$ cat src/rtl/uart_pkg.sv
// Shared definitions for the UART transmit/receive blocks.
// Latency: n/a (types, codes and a helper function only).
// Backpressure: n/a.
//
// Contents: FSM state enum, parity and stop-bit codes, data-bit-count decode.
package uart_pkg;

  typedef enum logic [2:0] {
    IDLE   = 3'd0,
    START  = 3'd1,
    DATA   = 3'd2,
    PARITY = 3'd3,
    STOP   = 3'd4
  } uart_state_t;

  // Parity codes; code 3 also means "no parity".
  localparam logic [1:0] PAR_NONE = 2'd0;
  localparam logic [1:0] PAR_EVEN = 2'd1;
  localparam logic [1:0] PAR_ODD  = 2'd2;

  // Stop-bit codes; code 3 also means "2 stop bits".
  localparam logic [1:0] STOP_1   = 2'd0;
  localparam logic [1:0] STOP_1P5 = 2'd1;
  localparam logic [1:0] STOP_2   = 2'd2;

  // cfg_dbits code 0..3 selects 5..8 data bits.
  function automatic logic [3:0] dbits_count(input logic [1:0] code);
    return 4'd5 + {2'b00, code};
  endfunction

endpackage

$ cat src/rtl/uart_tx_fifo.sv
// Synchronous character FIFO with extra-MSB pointers for full/empty detection.
// Latency: a pushed entry is visible at dout (and empty deasserts) one cycle after the push edge.
// Backpressure: push while full is dropped (overflow pulses next cycle) unless a pop happens in the same cycle.
//
// Ports: clk, reset_n (async, active low); push/din write side; pop/dout read side (dout is the head, valid
// when !empty); full, empty, level status; overflow one-cycle pulse after a dropped write.
module uart_tx_fifo #(
  parameter int DBIT_MAX   = 8,
  parameter int FIFO_DEPTH = 4
) (
  input  logic                          clk,
  input  logic                          reset_n,
  input  logic                          push,
  input  logic [DBIT_MAX-1:0]           din,
  input  logic                          pop,
  output logic [DBIT_MAX-1:0]           dout,
  output logic                          full,
  output logic                          empty,
  output logic                          overflow,
  output logic [$clog2(FIFO_DEPTH):0]   level
);

  localparam int AW = $clog2(FIFO_DEPTH);

  logic [AW:0]         wr_ptr;
  logic [AW:0]         rd_ptr;
  logic [DBIT_MAX-1:0] mem [FIFO_DEPTH];
  logic                do_push;
  logic                do_pop;

  assign empty   = (wr_ptr == rd_ptr);
  // Same slot, different wrap bit: writer is a full lap ahead.
  assign full    = (wr_ptr[AW] != rd_ptr[AW]) && (wr_ptr[AW-1:0] == rd_ptr[AW-1:0]);
  assign level   = wr_ptr - rd_ptr;
  assign dout    = mem[rd_ptr[AW-1:0]];
  assign do_pop  = pop && !empty;
  // A pop in the same cycle frees the slot, so a write while full is still taken.
  assign do_push = push && (!full || do_pop);

  always_ff @(posedge clk or negedge reset_n) begin
    if (!reset_n) begin
      wr_ptr   <= '0;
      rd_ptr   <= '0;
      overflow <= 1'b0;
    end else begin
      if (do_push) wr_ptr <= wr_ptr + 1'b1;
      if (do_pop)  rd_ptr <= rd_ptr + 1'b1;
      overflow <= push && !do_push;
    end
  end

  always_ff @(posedge clk) begin
    if (do_push) mem[wr_ptr[AW-1:0]] <= din;
  end

endmodule

$ cat src/rtl/uart_tx_cfg.sv
// Runtime-configurable UART transmitter (5-8 data bits, none/even/odd parity, 1/1.5/2 stop) fed by a FIFO.
// Latency: tx falls 2 clk after a write is presented to an idle, empty block; queued frames run back-to-back.
// Backpressure: none on the line; writes to a full FIFO are dropped and flagged by tx_overflow.
//
// Ports: clk, reset_n; s_tick oversampling strobe; tx_din/tx_wr write side; cfg_dbits/cfg_parity/cfg_stop
// frame format (latched per frame); tx line, tx_busy, tx_done_tick, FIFO status tx_full/tx_empty/
// tx_overflow/fifo_level.
module uart_tx_cfg
  import uart_pkg::*;
#(
  parameter int DBIT_MAX   = 8,
  parameter int OVERSAMPLE = 16,
  parameter int FIFO_DEPTH = 4
) (
  input  logic                          clk,
  input  logic                          reset_n,
  input  logic                          s_tick,
  input  logic [DBIT_MAX-1:0]           tx_din,
  input  logic                          tx_wr,
  input  logic [1:0]                    cfg_dbits,
  input  logic [1:0]                    cfg_parity,
  input  logic [1:0]                    cfg_stop,
  output logic                          tx,
  output logic                          tx_busy,
  output logic                          tx_done_tick,
  output logic                          tx_full,
  output logic                          tx_empty,
  output logic                          tx_overflow,
  output logic [$clog2(FIFO_DEPTH):0]   fifo_level
);

  localparam int TW = $clog2(2 * OVERSAMPLE);
  localparam logic [TW-1:0] BIT_LAST  = TW'(OVERSAMPLE - 1);
  localparam logic [TW-1:0] STOP1_LAST  = TW'(OVERSAMPLE - 1);
  localparam logic [TW-1:0] STOP15_LAST = TW'(3 * OVERSAMPLE / 2 - 1);
  localparam logic [TW-1:0] STOP2_LAST  = TW'(2 * OVERSAMPLE - 1);

  uart_state_t         state;
  logic [TW-1:0]       tick_cnt;
  logic [2:0]          bit_cnt;
  logic [DBIT_MAX-1:0] shreg;
  logic                par_acc;
  logic [3:0]          f_nbits;
  logic [1:0]          f_par;
  logic [1:0]          f_stop;

  logic [DBIT_MAX-1:0] fifo_dout;
  logic [TW-1:0]       stop_last;
  logic                stop_end;
  logic                pop;
  logic                par_en;
  logic                par_next;

  uart_tx_fifo #(
    .DBIT_MAX   (DBIT_MAX),
    .FIFO_DEPTH (FIFO_DEPTH)
  ) u_fifo (
    .clk      (clk),
    .reset_n  (reset_n),
    .push     (tx_wr),
    .din      (tx_din),
    .pop      (pop),
    .dout     (fifo_dout),
    .full     (tx_full),
    .empty    (tx_empty),
    .overflow (tx_overflow),
    .level    (fifo_level)
  );

  always_comb begin
    case (f_stop)
      STOP_1:   stop_last = STOP1_LAST;
      STOP_1P5: stop_last = STOP15_LAST;
      default:  stop_last = STOP2_LAST;
    endcase
  end

  assign stop_end = (state == STOP) && s_tick && (tick_cnt == stop_last);
  // Head entry is taken either from idle or on the last stop tick, giving gapless back-to-back frames.
  assign pop      = !tx_empty && ((state == IDLE) || stop_end);
  assign par_en   = (f_par == PAR_EVEN) || (f_par == PAR_ODD);
  assign par_next = par_acc ^ shreg[0];

  assign tx_busy      = (state != IDLE);
  // Marks the cycle holding the final stop tick; busy drops on the following edge if nothing is queued.
  assign tx_done_tick = stop_end;

  always_ff @(posedge clk or negedge reset_n) begin
    if (!reset_n) begin
      state    <= IDLE;
      tx       <= 1'b1;
      tick_cnt <= '0;
      bit_cnt  <= '0;
      shreg    <= '0;
      par_acc  <= 1'b0;
      f_nbits  <= 4'd8;
      f_par    <= PAR_NONE;
      f_stop   <= STOP_1;
    end else if (pop) begin
      state    <= START;
      tx       <= 1'b0;
      tick_cnt <= '0;
      bit_cnt  <= '0;
      shreg    <= fifo_dout;
      par_acc  <= 1'b0;
      f_nbits  <= dbits_count(cfg_dbits);
      f_par    <= cfg_parity;
      f_stop   <= cfg_stop;
    end else begin
      case (state)
        IDLE: begin
          tx       <= 1'b1;
          tick_cnt <= '0;
        end
        START: begin
          if (s_tick) begin
            if (tick_cnt == BIT_LAST) begin
              state    <= DATA;
              tx       <= shreg[0];
              tick_cnt <= '0;
            end else begin
              tick_cnt <= tick_cnt + 1'b1;
            end
          end
        end
        DATA: begin
          if (s_tick) begin
            if (tick_cnt == BIT_LAST) begin
              tick_cnt <= '0;
              par_acc  <= par_next;
              shreg    <= shreg >> 1;
              if ({1'b0, bit_cnt} == f_nbits - 4'd1) begin
                bit_cnt <= '0;
                if (par_en) begin
                  state <= PARITY;
                  tx    <= (f_par == PAR_ODD) ? ~par_next : par_next;
                end else begin
                  state <= STOP;
                  tx    <= 1'b1;
                end
              end else begin
                bit_cnt <= bit_cnt + 3'd1;
                tx      <= shreg[1];
              end
            end else begin
              tick_cnt <= tick_cnt + 1'b1;
            end
          end
        end
        PARITY: begin
          if (s_tick) begin
            if (tick_cnt == BIT_LAST) begin
              state    <= STOP;
              tx       <= 1'b1;
              tick_cnt <= '0;
            end else begin
              tick_cnt <= tick_cnt + 1'b1;
            end
          end
        end
        STOP: begin
          // Final tick with a queued character is handled by the pop branch above.
          if (s_tick) begin
            if (tick_cnt == stop_last) begin
              state    <= IDLE;
              tx       <= 1'b1;
              tick_cnt <= '0;
            end else begin
              tick_cnt <= tick_cnt + 1'b1;
            end
          end
        end
        default: begin
          state    <= IDLE;
          tx       <= 1'b1;
          tick_cnt <= '0;
        end
      endcase
    end
  end

endmodule
$ cat config.mk
export PLATFORM = ihp-sg13g2
export DESIGN_NAME = uart_tx_cfg
export DESIGN_NICKNAME = d
export VERILOG_FILES = /design/src/rtl/uart_pkg.sv /design/src/rtl/uart_tx_fifo.sv /design/src/rtl/uart_tx_cfg.sv
export SDC_FILE = /design/constraint.sdc
export NUM_CORES = 1
export LEC_CHECK = 0
export BUFFER_PORTS_ARGS = -buffer_cell sg13g2_buf_4
export CORE_MARGIN = 20
export CORE_UTILIZATION = 55
export DETAILED_ROUTE_END_ITERATION = 16
export GPL_ROUTABILITY_DRIVEN = 0
export PLACE_DENSITY = 0.76
export REMOVE_ABC_BUFFERS = 1
export SLEW_MARGIN = 20
export SYNTH_ARGS = -nofsm -noshare
export SYNTH_HDL_FRONTEND = slang
export SYNTH_HIERARCHICAL = 1
export SYNTH_SLANG_ARGS = --single-unit
$ cat constraint.sdc
create_clock -name clk -period 3.8 [get_ports clk]
set_clock_uncertainty 0.15 [all_clocks]
set_input_delay 0.38 -clock clk [delete_from_list [all_inputs] [get_ports clk]]
set_output_delay 0.38 -clock clk [all_outputs]
set_load 0.02 [all_outputs]
==> impl_metrics.env, run 1 <==
export IMPL_powerDensity_mw_per_mm2=412.9
export IMPL_cts_hold_buf=0
export IMPL_synth_area_leaders="dfrbpq_1, mux2_1, mux4_1"
export IMPL_failed_checks="fanout limit"
export IMPL_synthMostInstantiatedCell="dfrbpq_1"
export IMPL_areaGrowthSynthToFinish_pct=16.05
export IMPL_grt_start_max_net_pins=17
export IMPL_ys_warnings_count=4
export IMPL_p_leak_nw=270.2
export IMPL_required_ns=3.86
export IMPL_path_buf_inv=2
export IMPL_avgSynthCellArea_um2=22.24
export IMPL_synth_cells=278
export IMPL_layout_drive_gt1_share=0.1526
export IMPL_wl_um=9084
export IMPL_dp_final_hpwl_um=6704
export IMPL_maxCapViolations=0
export IMPL_htree_levels=4
export IMPL_drt_iter0_markers=111
export IMPL_cp_slowest_stage_delay_ns=0.37
export IMPL_finalCritPeriodShare=0.6145
export IMPL_slew_limit_headroom=0.7720
export IMPL_cts_path_max_buffers=2
export IMPL_yosysTopAreaCell="dfrbpq_1"
export IMPL_drv_fanout=1
export IMPL_path_class="flip-flop to flip-flop"
export IMPL_status="complete, but fails checks"
export IMPL_vias=2172
export IMPL_min_path_type="input pin to flip-flop"
export IMPL_cts_setup_buffers=0
export IMPL_worstSetupStartpointType="flip-flop"
export IMPL_fin_util=0.6658
export IMPL_cts_tree="built"
export IMPL_synth_seq_cells=68
export IMPL_crit_path_end_kind="flip-flop"
export IMPL_critPathMaxFanout=8
export IMPL_ys_flop_type="dfrbpq_1"
export IMPL_critical_path_slowest_cell="nor4_2"
export IMPL_grt_use_total=0.06132
export IMPL_postCtsResizedCells=0
export IMPL_die_area_mm2=0.02132
export IMPL_die_height_um=146.0
export IMPL_grt_pass1_vias=2307
export IMPL_io_pins=27
export IMPL_irDropWorstVdd_uv=3733
export IMPL_cts_sinks=68
export IMPL_synth_area_mm2=0.006183
export IMPL_worst_pin_slew_ns=0.5718
export IMPL_fmax_mhz=428.3
export IMPL_tns_ns=0
export IMPL_rsz0062_at_grt="no"
export IMPL_cp_top_family="simple AND/OR/NAND/NOR gates"
export IMPL_antenna_cells=0
export IMPL_ant_nets=0
export IMPL_arrival_ns=2.40
export IMPL_grt_pass1_wl_um=14640
export IMPL_route_detailed_drc=0
export IMPL_yosys_cell_types_count=37
export IMPL_finalSetupViolCount=0
export IMPL_synth_seq_area_share=0.5387
export IMPL_crit_chain="xnor2_1 > nand3b_1 > inv_1 > nand2b_1 > a21oi_2 > nor4_2 > nor3_1 > buf_1 > mux2_1"
export IMPL_start_util=0.5737
export IMPL_dr_pass1_iters=4
export IMPL_die_w_um=146.0
export IMPL_num_rows=27
export IMPL_synth_common_cells="dfrbpq_1, mux2_1, o21ai_1, nand2_1, nor2_1"
export IMPL_clock_latency_ns=0.33
export IMPL_cts_buffers=17
export IMPL_port_buffers=26
export IMPL_wl_per_cell_um=24.75
export IMPL_drt_vias_per_instance=5.918
export IMPL_post_route_min_period_ns=2.335
export IMPL_core_mm2=0.01078
export IMPL_n_tap_cell=0
export IMPL_nets=375
export IMPL_slew_viol_final=0
export IMPL_grt_remaining_overflow=0
export IMPL_yosysTopAreaCellShare=0.5387
export IMPL_clk_pin_slew_ns=0.03
export IMPL_hold_violations=0
export IMPL_cts_root_buf="buf_4"
export IMPL_antenna_found_initial=0
## power breakdown
group	internal (mW)	switching (mW)	total, mW
registers	1.40	0.148	1.55
logic	0.521	0.363	0.884
clock network	0.326	0.201	0.528
## flip-flops by register name, summed over array words and instances (netlist names), 3 cells and up
register / flops
u_fifo/rd_ptr: 3
u_fifo/mem: 32
shreg: 8
f_nbits: 4
bit_cnt: 3
state: 3
tick_cnt: 5
u_fifo/wr_ptr: 3
## path summary, 6_finish.rpt
| kind | from | end | slack (ns) | cells after the start |
|---|---|---|---|---|
| max in group asynchronous | reset_n | shreg[1] | 2.94 | 3 |
| min in group asynchronous | reset_n | u_fifo/wr_ptr[1] | 0.11 | 1 |
| hold / removal | tx_wr | u_fifo/overflow | 0.06 | 2 |
| setup / recovery | u_fifo/rd_ptr[0] | u_fifo/mem[3][5] | 1.47 | 9 |
| setup reg to reg | u_fifo/rd_ptr[0] | u_fifo/mem[3][5] | 1.47 | 9 |
| hold reg to reg | u_fifo/wr_ptr[2] | u_fifo/wr_ptr[2] | 0.14 | 1 |
## kinds of logic after synthesis
group                     Yosys count  synth area share
and+or+nand+nor                    72            0.1127
DFF                                68            0.5387
muxes                              62            0.2086
AOI/OAI and AO/OA                  31           0.04812
xor gates and xnor gates           23           0.05399
buffers and inverters              21           0.03668
other                               1          0.001174
## layer usage
layer	share of wire	wire, um	GRT usage	up-vias
Metal1	-	-	-	1186
Metal2	0.57	5208	0.1629	967
Metal3	0.41	3757	0.09116	19
Metal4	0.013	119	0	0
Metal5	0	0	0	-
## through the flow
stage | total power, mW | cell area [um^2] | hold slack [ns] | setup WS, ns | instances
2_1_floorplan | 2.183 | 6240 | 0.1156 | 1.165 | 298
3_3_place_gp | 2.418 | 6719 | 0.1300 | 1.558 | 338
3_5_place_dp | 2.448 | 6719 | 0.1300 | 1.449 | 338
4_1_cts | 2.983 | 7176 | 0.05243 | 1.452 | 367
5_1_grt | 3.102 | 7176 | 0.03671 | 1.261 | 367
6_report | 2.963 | 7176 | 0.06454 | 1.465 | 367
## area by class of cell
| class | instances | area, um^2 |
|---|---|---|
| fill | 510 | 3602 |
| sequential | 68 | 3331 |
| multi-input combinational | 188 | 2618 |
| timing repair buffer | 40 | 479.0 |
| clock buffer | 17 | 391.9 |
| tie | 32 | 232.2 |
| clock inverter | 12 | 65.32 |
| inverter | 10 | 58.06 |
## placed cells by master, fill, tap and decap left out, types with 2 or more instances in the layout
master	instances
xor2_1	10
buf_1	14
nand4_1	2
nand3b_1	5
nor3_1	6
buf_8	16
nand2_1	14
nor4_2	2
dfrbpq_1	68
mux4_1	8
a21oi_1	11
o21ai_1	16
nor2_1	14
inv_1	20
tiehi	32
buf_4	27
inv_2	2
nor3_2	2
nor2b_1	3
xnor2_1	13
and2_1	2
mux2_1	51
nand2b_1	8
nand3_1	4
or3_1	4
mux2_2	3
(Power assumes the default switching activity.)
==> run 2, diff against run 1 <==
- ABC_AREA: not set -> 1
- CORE_UTILIZATION: 55 -> 54
- PLACE_DENSITY: 0.76 -> 0.78
- clock period: 3.8 -> 2.03 ns (I/O delays scaled with it)
==> impl_metrics.env, run 2 <==
export IMPL_worstSetupStartpointType="flip-flop"
export IMPL_areaGrowthSynthToFinish_pct=21.43
export IMPL_finalCritPeriodShare=0.9096
export IMPL_slew_viol_final=0
export IMPL_cts_root_buf="buf_4"
export IMPL_vias=3207
export IMPL_htree_levels=4
export IMPL_irDropWorstVdd_uv=11630
export IMPL_post_route_min_period_ns=1.846
export IMPL_finalNonFillerCells=548
export IMPL_dr_pass1_iters=4
export IMPL_synth_seq_area_share=0.5105
export IMPL_arrival_ns=1.91
export IMPL_tns_ns=0
export IMPL_die_height_um=149.9
export IMPL_layout_drive_gt1_share=0.1241
export IMPL_antenna_cells=0
export IMPL_fill_cells=568
export IMPL_synth_area_mm2=0.006526
export IMPL_min_path_type="flip-flop to flip-flop"
export IMPL_layout_common_cells="nand2_1, dfrbpq_1, inv_1"
export IMPL_ys_warnings_count=4
export IMPL_n_tap_cell=0
export IMPL_final_common_cell="nand2_1"
export IMPL_critPathMaxFanout=8
export IMPL_clock_latency_ns=0.34
export IMPL_die_area_mm2=0.02248
export IMPL_r2r_end="u_fifo/mem[1][5]"
export IMPL_place_inst=494
export IMPL_maxCapViolations=0
export IMPL_grt_pass1_wl_um=18750
export IMPL_fin_util=0.6842
export IMPL_finalSetupViolCount=0
export IMPL_io_pins=27
export IMPL_synthMostInstantiatedCell="nand2_1"
export IMPL_grt_start_max_net_pins=17
export IMPL_fmax_mhz=541.6
export IMPL_cts_sinks=68
export IMPL_powerDensity_mw_per_mm2=747.2
export IMPL_yosysTopAreaCellShare=0.5105
export IMPL_drv_fanout=1
export IMPL_wl_um=11840
export IMPL_synth_common_cells="nand2_1, dfrbpq_1, nor2_1, nand4_1"
export IMPL_path_buf_inv=4
export IMPL_crit_path_end_kind="flip-flop"
export IMPL_route_detailed_drc=0
export IMPL_ff2ff_setup_slack_ns=0.18
export IMPL_drt_iter0_markers=273
export IMPL_die_w_um=149.9
export IMPL_core_mm2=0.01158
export IMPL_ys_flop_type="dfrbpq_1"
export IMPL_grt_remaining_overflow=0
export IMPL_required_ns=2.10
export IMPL_p_leak_nw=276.9
export IMPL_worst_pin_slew_ns=0.3947
export IMPL_rsz0062_at_grt="no"
export IMPL_synth_area_leaders="dfrbpq_1, nand2_1, nand4_1"
export IMPL_setup_ws_ns=0.1836
export IMPL_p_total_mw=5.922
export IMPL_dp_final_hpwl_um=8774
export IMPL_drt_vias_per_instance=5.852
export IMPL_yosysTopAreaCell="dfrbpq_1"
export IMPL_antenna_found_initial=0
export IMPL_grt_use_total=0.07533
export IMPL_worst_r2r_path_depth=11
export IMPL_slew_limit_headroom=0.8426
export IMPL_synth_cells=428
export IMPL_nets=556
export IMPL_synth_seq_cells=68
export IMPL_endpoint="u_fifo/mem[1][5]"
export IMPL_largest_register_ffs=32
export IMPL_port_buffers=26
export IMPL_status="complete, but fails checks"
export IMPL_r2r_start="u_fifo/wr_ptr[1]"
export IMPL_critical_path_slowest_cell="dfrbpq_1"
export IMPL_ant_nets=0
export IMPL_start_util=0.5634
export IMPL_setup_worst_path_start="u_fifo/wr_ptr[1]"
export IMPL_cts_tree="built"
export IMPL_post_place_ws_ns=0.05970
export IMPL_path_class="flip-flop to flip-flop"
export IMPL_cts_path_max_buffers=2
export IMPL_cp_slowest_stage_delay_ns=0.26
export IMPL_yosys_cell_types_count=27
export IMPL_hold_violations=0
export IMPL_grt_pass1_vias=3093
export IMPL_num_rows=28
export IMPL_clk_pin_slew_ns=0.03
export IMPL_avgSynthCellArea_um2=15.25
export IMPL_failed_checks="fanout limit"
export IMPL_cts_buffers=17
export IMPL_wl_per_cell_um=21.61
export IMPL_cp_top_family="buffers and inverters"
export IMPL_worstSetupPathDepth=11
export IMPL_crit_chain="xor2_1 > nor2_2 > nand2_1 > inv_1 > a21oi_2 > inv_1 > nand3_1 > buf_1 > buf_1 > nand4_1 > nand2_1"
[run 2: cell count changes after synthesis, moves of 20 or more]
cell	before	now
nor2_1	14	38
nand2_1	14	105
inv_1	8	28
nand3_1	4	28
nand4_1	2	32
mux2_1	51	1
[run 2: area by class of cell]
cell class	instances	area, um^2	area share
clock buffers	17	391.9	0.04945
clock inverters	12	65.32	0.008242
inverters	29	163.3	0.02060
multi-input cells	311	2794	0.3526
flip-flops and latches	68	3331	0.4203
tie cells	32	232.2	0.02930
repair buffers	79	947.1	0.1195
[run 2: how the worst min path moves through the flow]
| stage | startpoint | end | depth (start not counted) |
|---|---|---|---|
| floorplan | u_fifo/mem[2][0] | u_fifo/mem[2][0] | 2 |
| global placement | u_fifo/mem[1][4] | u_fifo/mem[1][4] | 2 |
| detailed placement | u_fifo/mem[0][7] | u_fifo/mem[0][7] | 2 |
| CTS | u_fifo/mem[0][7] | u_fifo/mem[0][7] | 2 |
| global route | u_fifo/mem[3][4] | u_fifo/mem[3][4] | 2 |
| finish | u_fifo/mem[2][5] | u_fifo/mem[2][5] | 2 |
[run 2: power by group]
part	total, mW	internal [mW]	switching (mW)
combinational	2.08	0.823	1.26
clock	0.990	0.611	0.379
sequential	2.85	2.61	0.246
total	5.92	4.04	1.88
[run 2: repair_timing]
item,in CTS,in global routing
hold endpoints to repair,46,0
endpoints found under the setup margin,0,32
resized for setup,0,1
setup buffers,0,8
hold buffers,17,0
[run 2: per-layer routing]
metal	global-route usage	routed length, um	vias up	share of wire
Metal5	0	0	-	0
Metal4	0.002709	764	0	0.065
Metal3	0.1050	4696	119	0.40
Metal2	0.2063	6380	1407	0.54
Metal1	-	-	1681	-
[run 2: cell families after synthesis]
group	count (synthesis)	share of synthesized area
muxes	2	0.005839
xor gates and xnor gates	14	0.03114
other	1	0.001112
DFF	68	0.5105
and+or+nand+nor	240	0.3092
buffers and inverters	48	0.06117
AOI/OAI and AO/OA	55	0.08113
[run 2: stage by stage]
step	hold slack [ns]	cell area [um^2]
2_1_floorplan	0.1164	6516
3_3_place_gp	0.1258	7096
3_5_place_dp	0.1301	7096
4_1_cts	0.1400	7831
5_1_grt	0.1516	7925
6_report	0.1379	7925
[run 2: worst register-to-register path: stages (launching register included)]
cell and delay (ns):
dfrbpq_1 0.26, xor2_1 0.23, nor2_2 0.08, nand2_1 0.08, inv_1 0.08, a21oi_2 0.13, inv_1 0.07, nand3_1 0.10
buf_1 0.18, buf_1 0.18, nand4_1 0.13, nand2_1 0.06
==> run 3, diff against run 2 <==
- PLACE_DENSITY: 0.78 -> not set
- PLACE_DENSITY_LB_ADDON: not set -> 0.15
- TNS_END_PERCENT: not set -> 5
==> impl_metrics.env, run 3 (synthesis gave the netlist of run 2 again) <==
export IMPL_n_tap_cell=0
export IMPL_clk_pin_slew_ns=0.03
export IMPL_required_ns=2.09
export IMPL_cts_path_max_buffers=2
export IMPL_dp_final_hpwl_um=8452
export IMPL_critical_path_slowest_cell="dfrbpq_1"
export IMPL_drt_vias_per_instance=5.812
export IMPL_io_pins=27
export IMPL_r2r_start="u_fifo/wr_ptr[1]"
export IMPL_cp_slowest_stage_delay_ns=0.25
export IMPL_htree_levels=4
export IMPL_crit_chain="xor2_1 > nor2_2 > nand2_1 > inv_1 > a21oi_1 > inv_1 > nand3_1 > buf_1 > buf_1 > nand4_1 > nand2_1"
export IMPL_drv_fanout=1
export IMPL_layout_common_cells="nand2_1, dfrbpq_1, inv_1"
export IMPL_busiest_layer="Metal2"
export IMPL_arrival_ns=1.85
export IMPL_die_height_um=149.9
export IMPL_finalSetupViolCount=0
export IMPL_fill_cells=580
export IMPL_hold_violations=0
export IMPL_clock_latency_ns=0.33
export IMPL_p_leak_nw=279.0
export IMPL_grt_pass1_vias=3142
export IMPL_cts_buffers=17
export IMPL_rsz0062_at_grt="no"
export IMPL_num_rows=28
export IMPL_path_class="flip-flop to flip-flop"
export IMPL_grt_remaining_overflow=0
export IMPL_hp_start="u_fifo/mem[0][3]"
export IMPL_setup_ws_ns=0.2422
export IMPL_powerDensity_mw_per_mm2=743.7
export IMPL_crit_path_end_kind="flip-flop"
export IMPL_grt_start_max_net_pins=17
export IMPL_worstSetupStartpointType="flip-flop"
export IMPL_status="complete, but fails checks"
export IMPL_nets=550
export IMPL_multiInputGateArea_mm2=0.002789
export IMPL_route_detailed_drc=0
export IMPL_cts_tree="built"
export IMPL_irDropWorstVdd_uv=15410
export IMPL_critPathMaxFanout=8
export IMPL_port_buffers=26
export IMPL_dr_pass1_iters=5
export IMPL_maxCapViolations=0
export IMPL_die_w_um=149.9
export IMPL_ant_nets=0
export IMPL_postCtsResizedCells=0
export IMPL_cts_hold_buf=17
export IMPL_vias=3150
export IMPL_place_inst=496
export IMPL_regArea_mm2=0.003331
export IMPL_antenna_cells=0
export IMPL_cts_sinks=68
export IMPL_post_route_min_period_ns=1.788
export IMPL_grtUsagemetal2=0.1911
export IMPL_min_path_type="flip-flop to flip-flop"
export IMPL_finalCritPeriodShare=0.8807
export IMPL_grt_use_metal3=0.1104
export IMPL_die_area_mm2=0.02248
export IMPL_antenna_found_initial=0
export IMPL_cts_setup_buffers=0
export IMPL_grt_use_total=0.07298
export IMPL_failed_checks="fanout limit"
export IMPL_slew_viol_final=0
export IMPL_slew_limit_headroom=0.8377
export IMPL_setup_worst_path_start="u_fifo/wr_ptr[1]"
export IMPL_grt_pass1_wl_um=18890
export IMPL_areaGrowthSynthToFinish_pct=20.29
export IMPL_start_util=0.5634
export IMPL_wl_um=11160
export IMPL_wl_per_cell_um=20.58
export IMPL_grtUsagemetal4=0
export IMPL_post_place_ws_ns=0.2396
export IMPL_layout_drive_gt1_share=0.1199
export IMPL_fmax_mhz=559.3
export IMPL_finalNonFillerCells=542
export IMPL_final_common_cell="nand2_1"
export IMPL_cts_root_buf="buf_4"
export IMPL_core_mm2=0.01158
export IMPL_worst_pin_slew_ns=0.4069
export IMPL_drt_iter0_markers=174
export IMPL_largest_register_ffs=32
run 3: final timing paths:
check / to / slack, ns / cells after the start
worst min-delay path: u_fifo/mem[0][3] / 0.14 / 2
worst max-delay path: u_fifo/mem[1][6] / 0.24 / 11
max in group asynchronous: state[0] / 0.97 / 4
worst min register to register: u_fifo/mem[0][3] / 0.14 / 2
worst max register to register: u_fifo/mem[1][6] / 0.24 / 11
min in group asynchronous: u_fifo/overflow / 0.29 / 2
run 3: routing by layer:
layer | wire length [um] | part of all wire
Metal4 | 200 | 0.018
Metal2 | 6197 | 0.56
Metal3 | 4757 | 0.43
Metal5 | 0 | 0
run 3: cell type report:
type / instances / area share
Multi-Input combinational cell: 311 / 0.3552
Clock inverter: 12 / 0.008320
Sequential cell: 68 / 0.4243
Clock buffer: 17 / 0.04992
Inverter: 29 / 0.02080
Timing Repair Buffer: 73 / 0.1119
Tie cell: 32 / 0.02958
run 3: report_power, final:
group	total, mW	internal, mW	switching [mW]
combinational	2.01	0.788	1.22
sequential	2.84	2.61	0.229
clock	0.996	0.611	0.385
run 3: critical path, delay by kind of cell (launching register included):
| kind | cells | cell delay, ns |
|---|---|---|
| AOI/OAI and AO/OA | 1 | 0.10 |
| xor gates and xnor gates | 1 | 0.22 |
| buffers and inverters | 4 | 0.50 |
| DFF | 1 | 0.25 |
| and+or+nand+nor | 5 | 0.46 |
run 3: stage by stage:
stage / utilization / cell area [um^2] / hold slack [ns] / TNS, ns / total power, mW
2_1_floorplan: - / 6516 / 0.1164 / -19.21 / 4.116
3_3_place_gp: 0.6143 / 7116 / 0.1266 / 0 / 4.777
3_5_place_dp: 0.6143 / 7116 / 0.1305 / 0 / 4.831
4_1_cts: 0.6778 / 7851 / 0.1405 / 0 / 5.860
5_1_grt: 0.6778 / 7851 / 0.1510 / 0 / 6.202
6_report: 0.6778 / 7851 / 0.1378 / 0 / 5.838
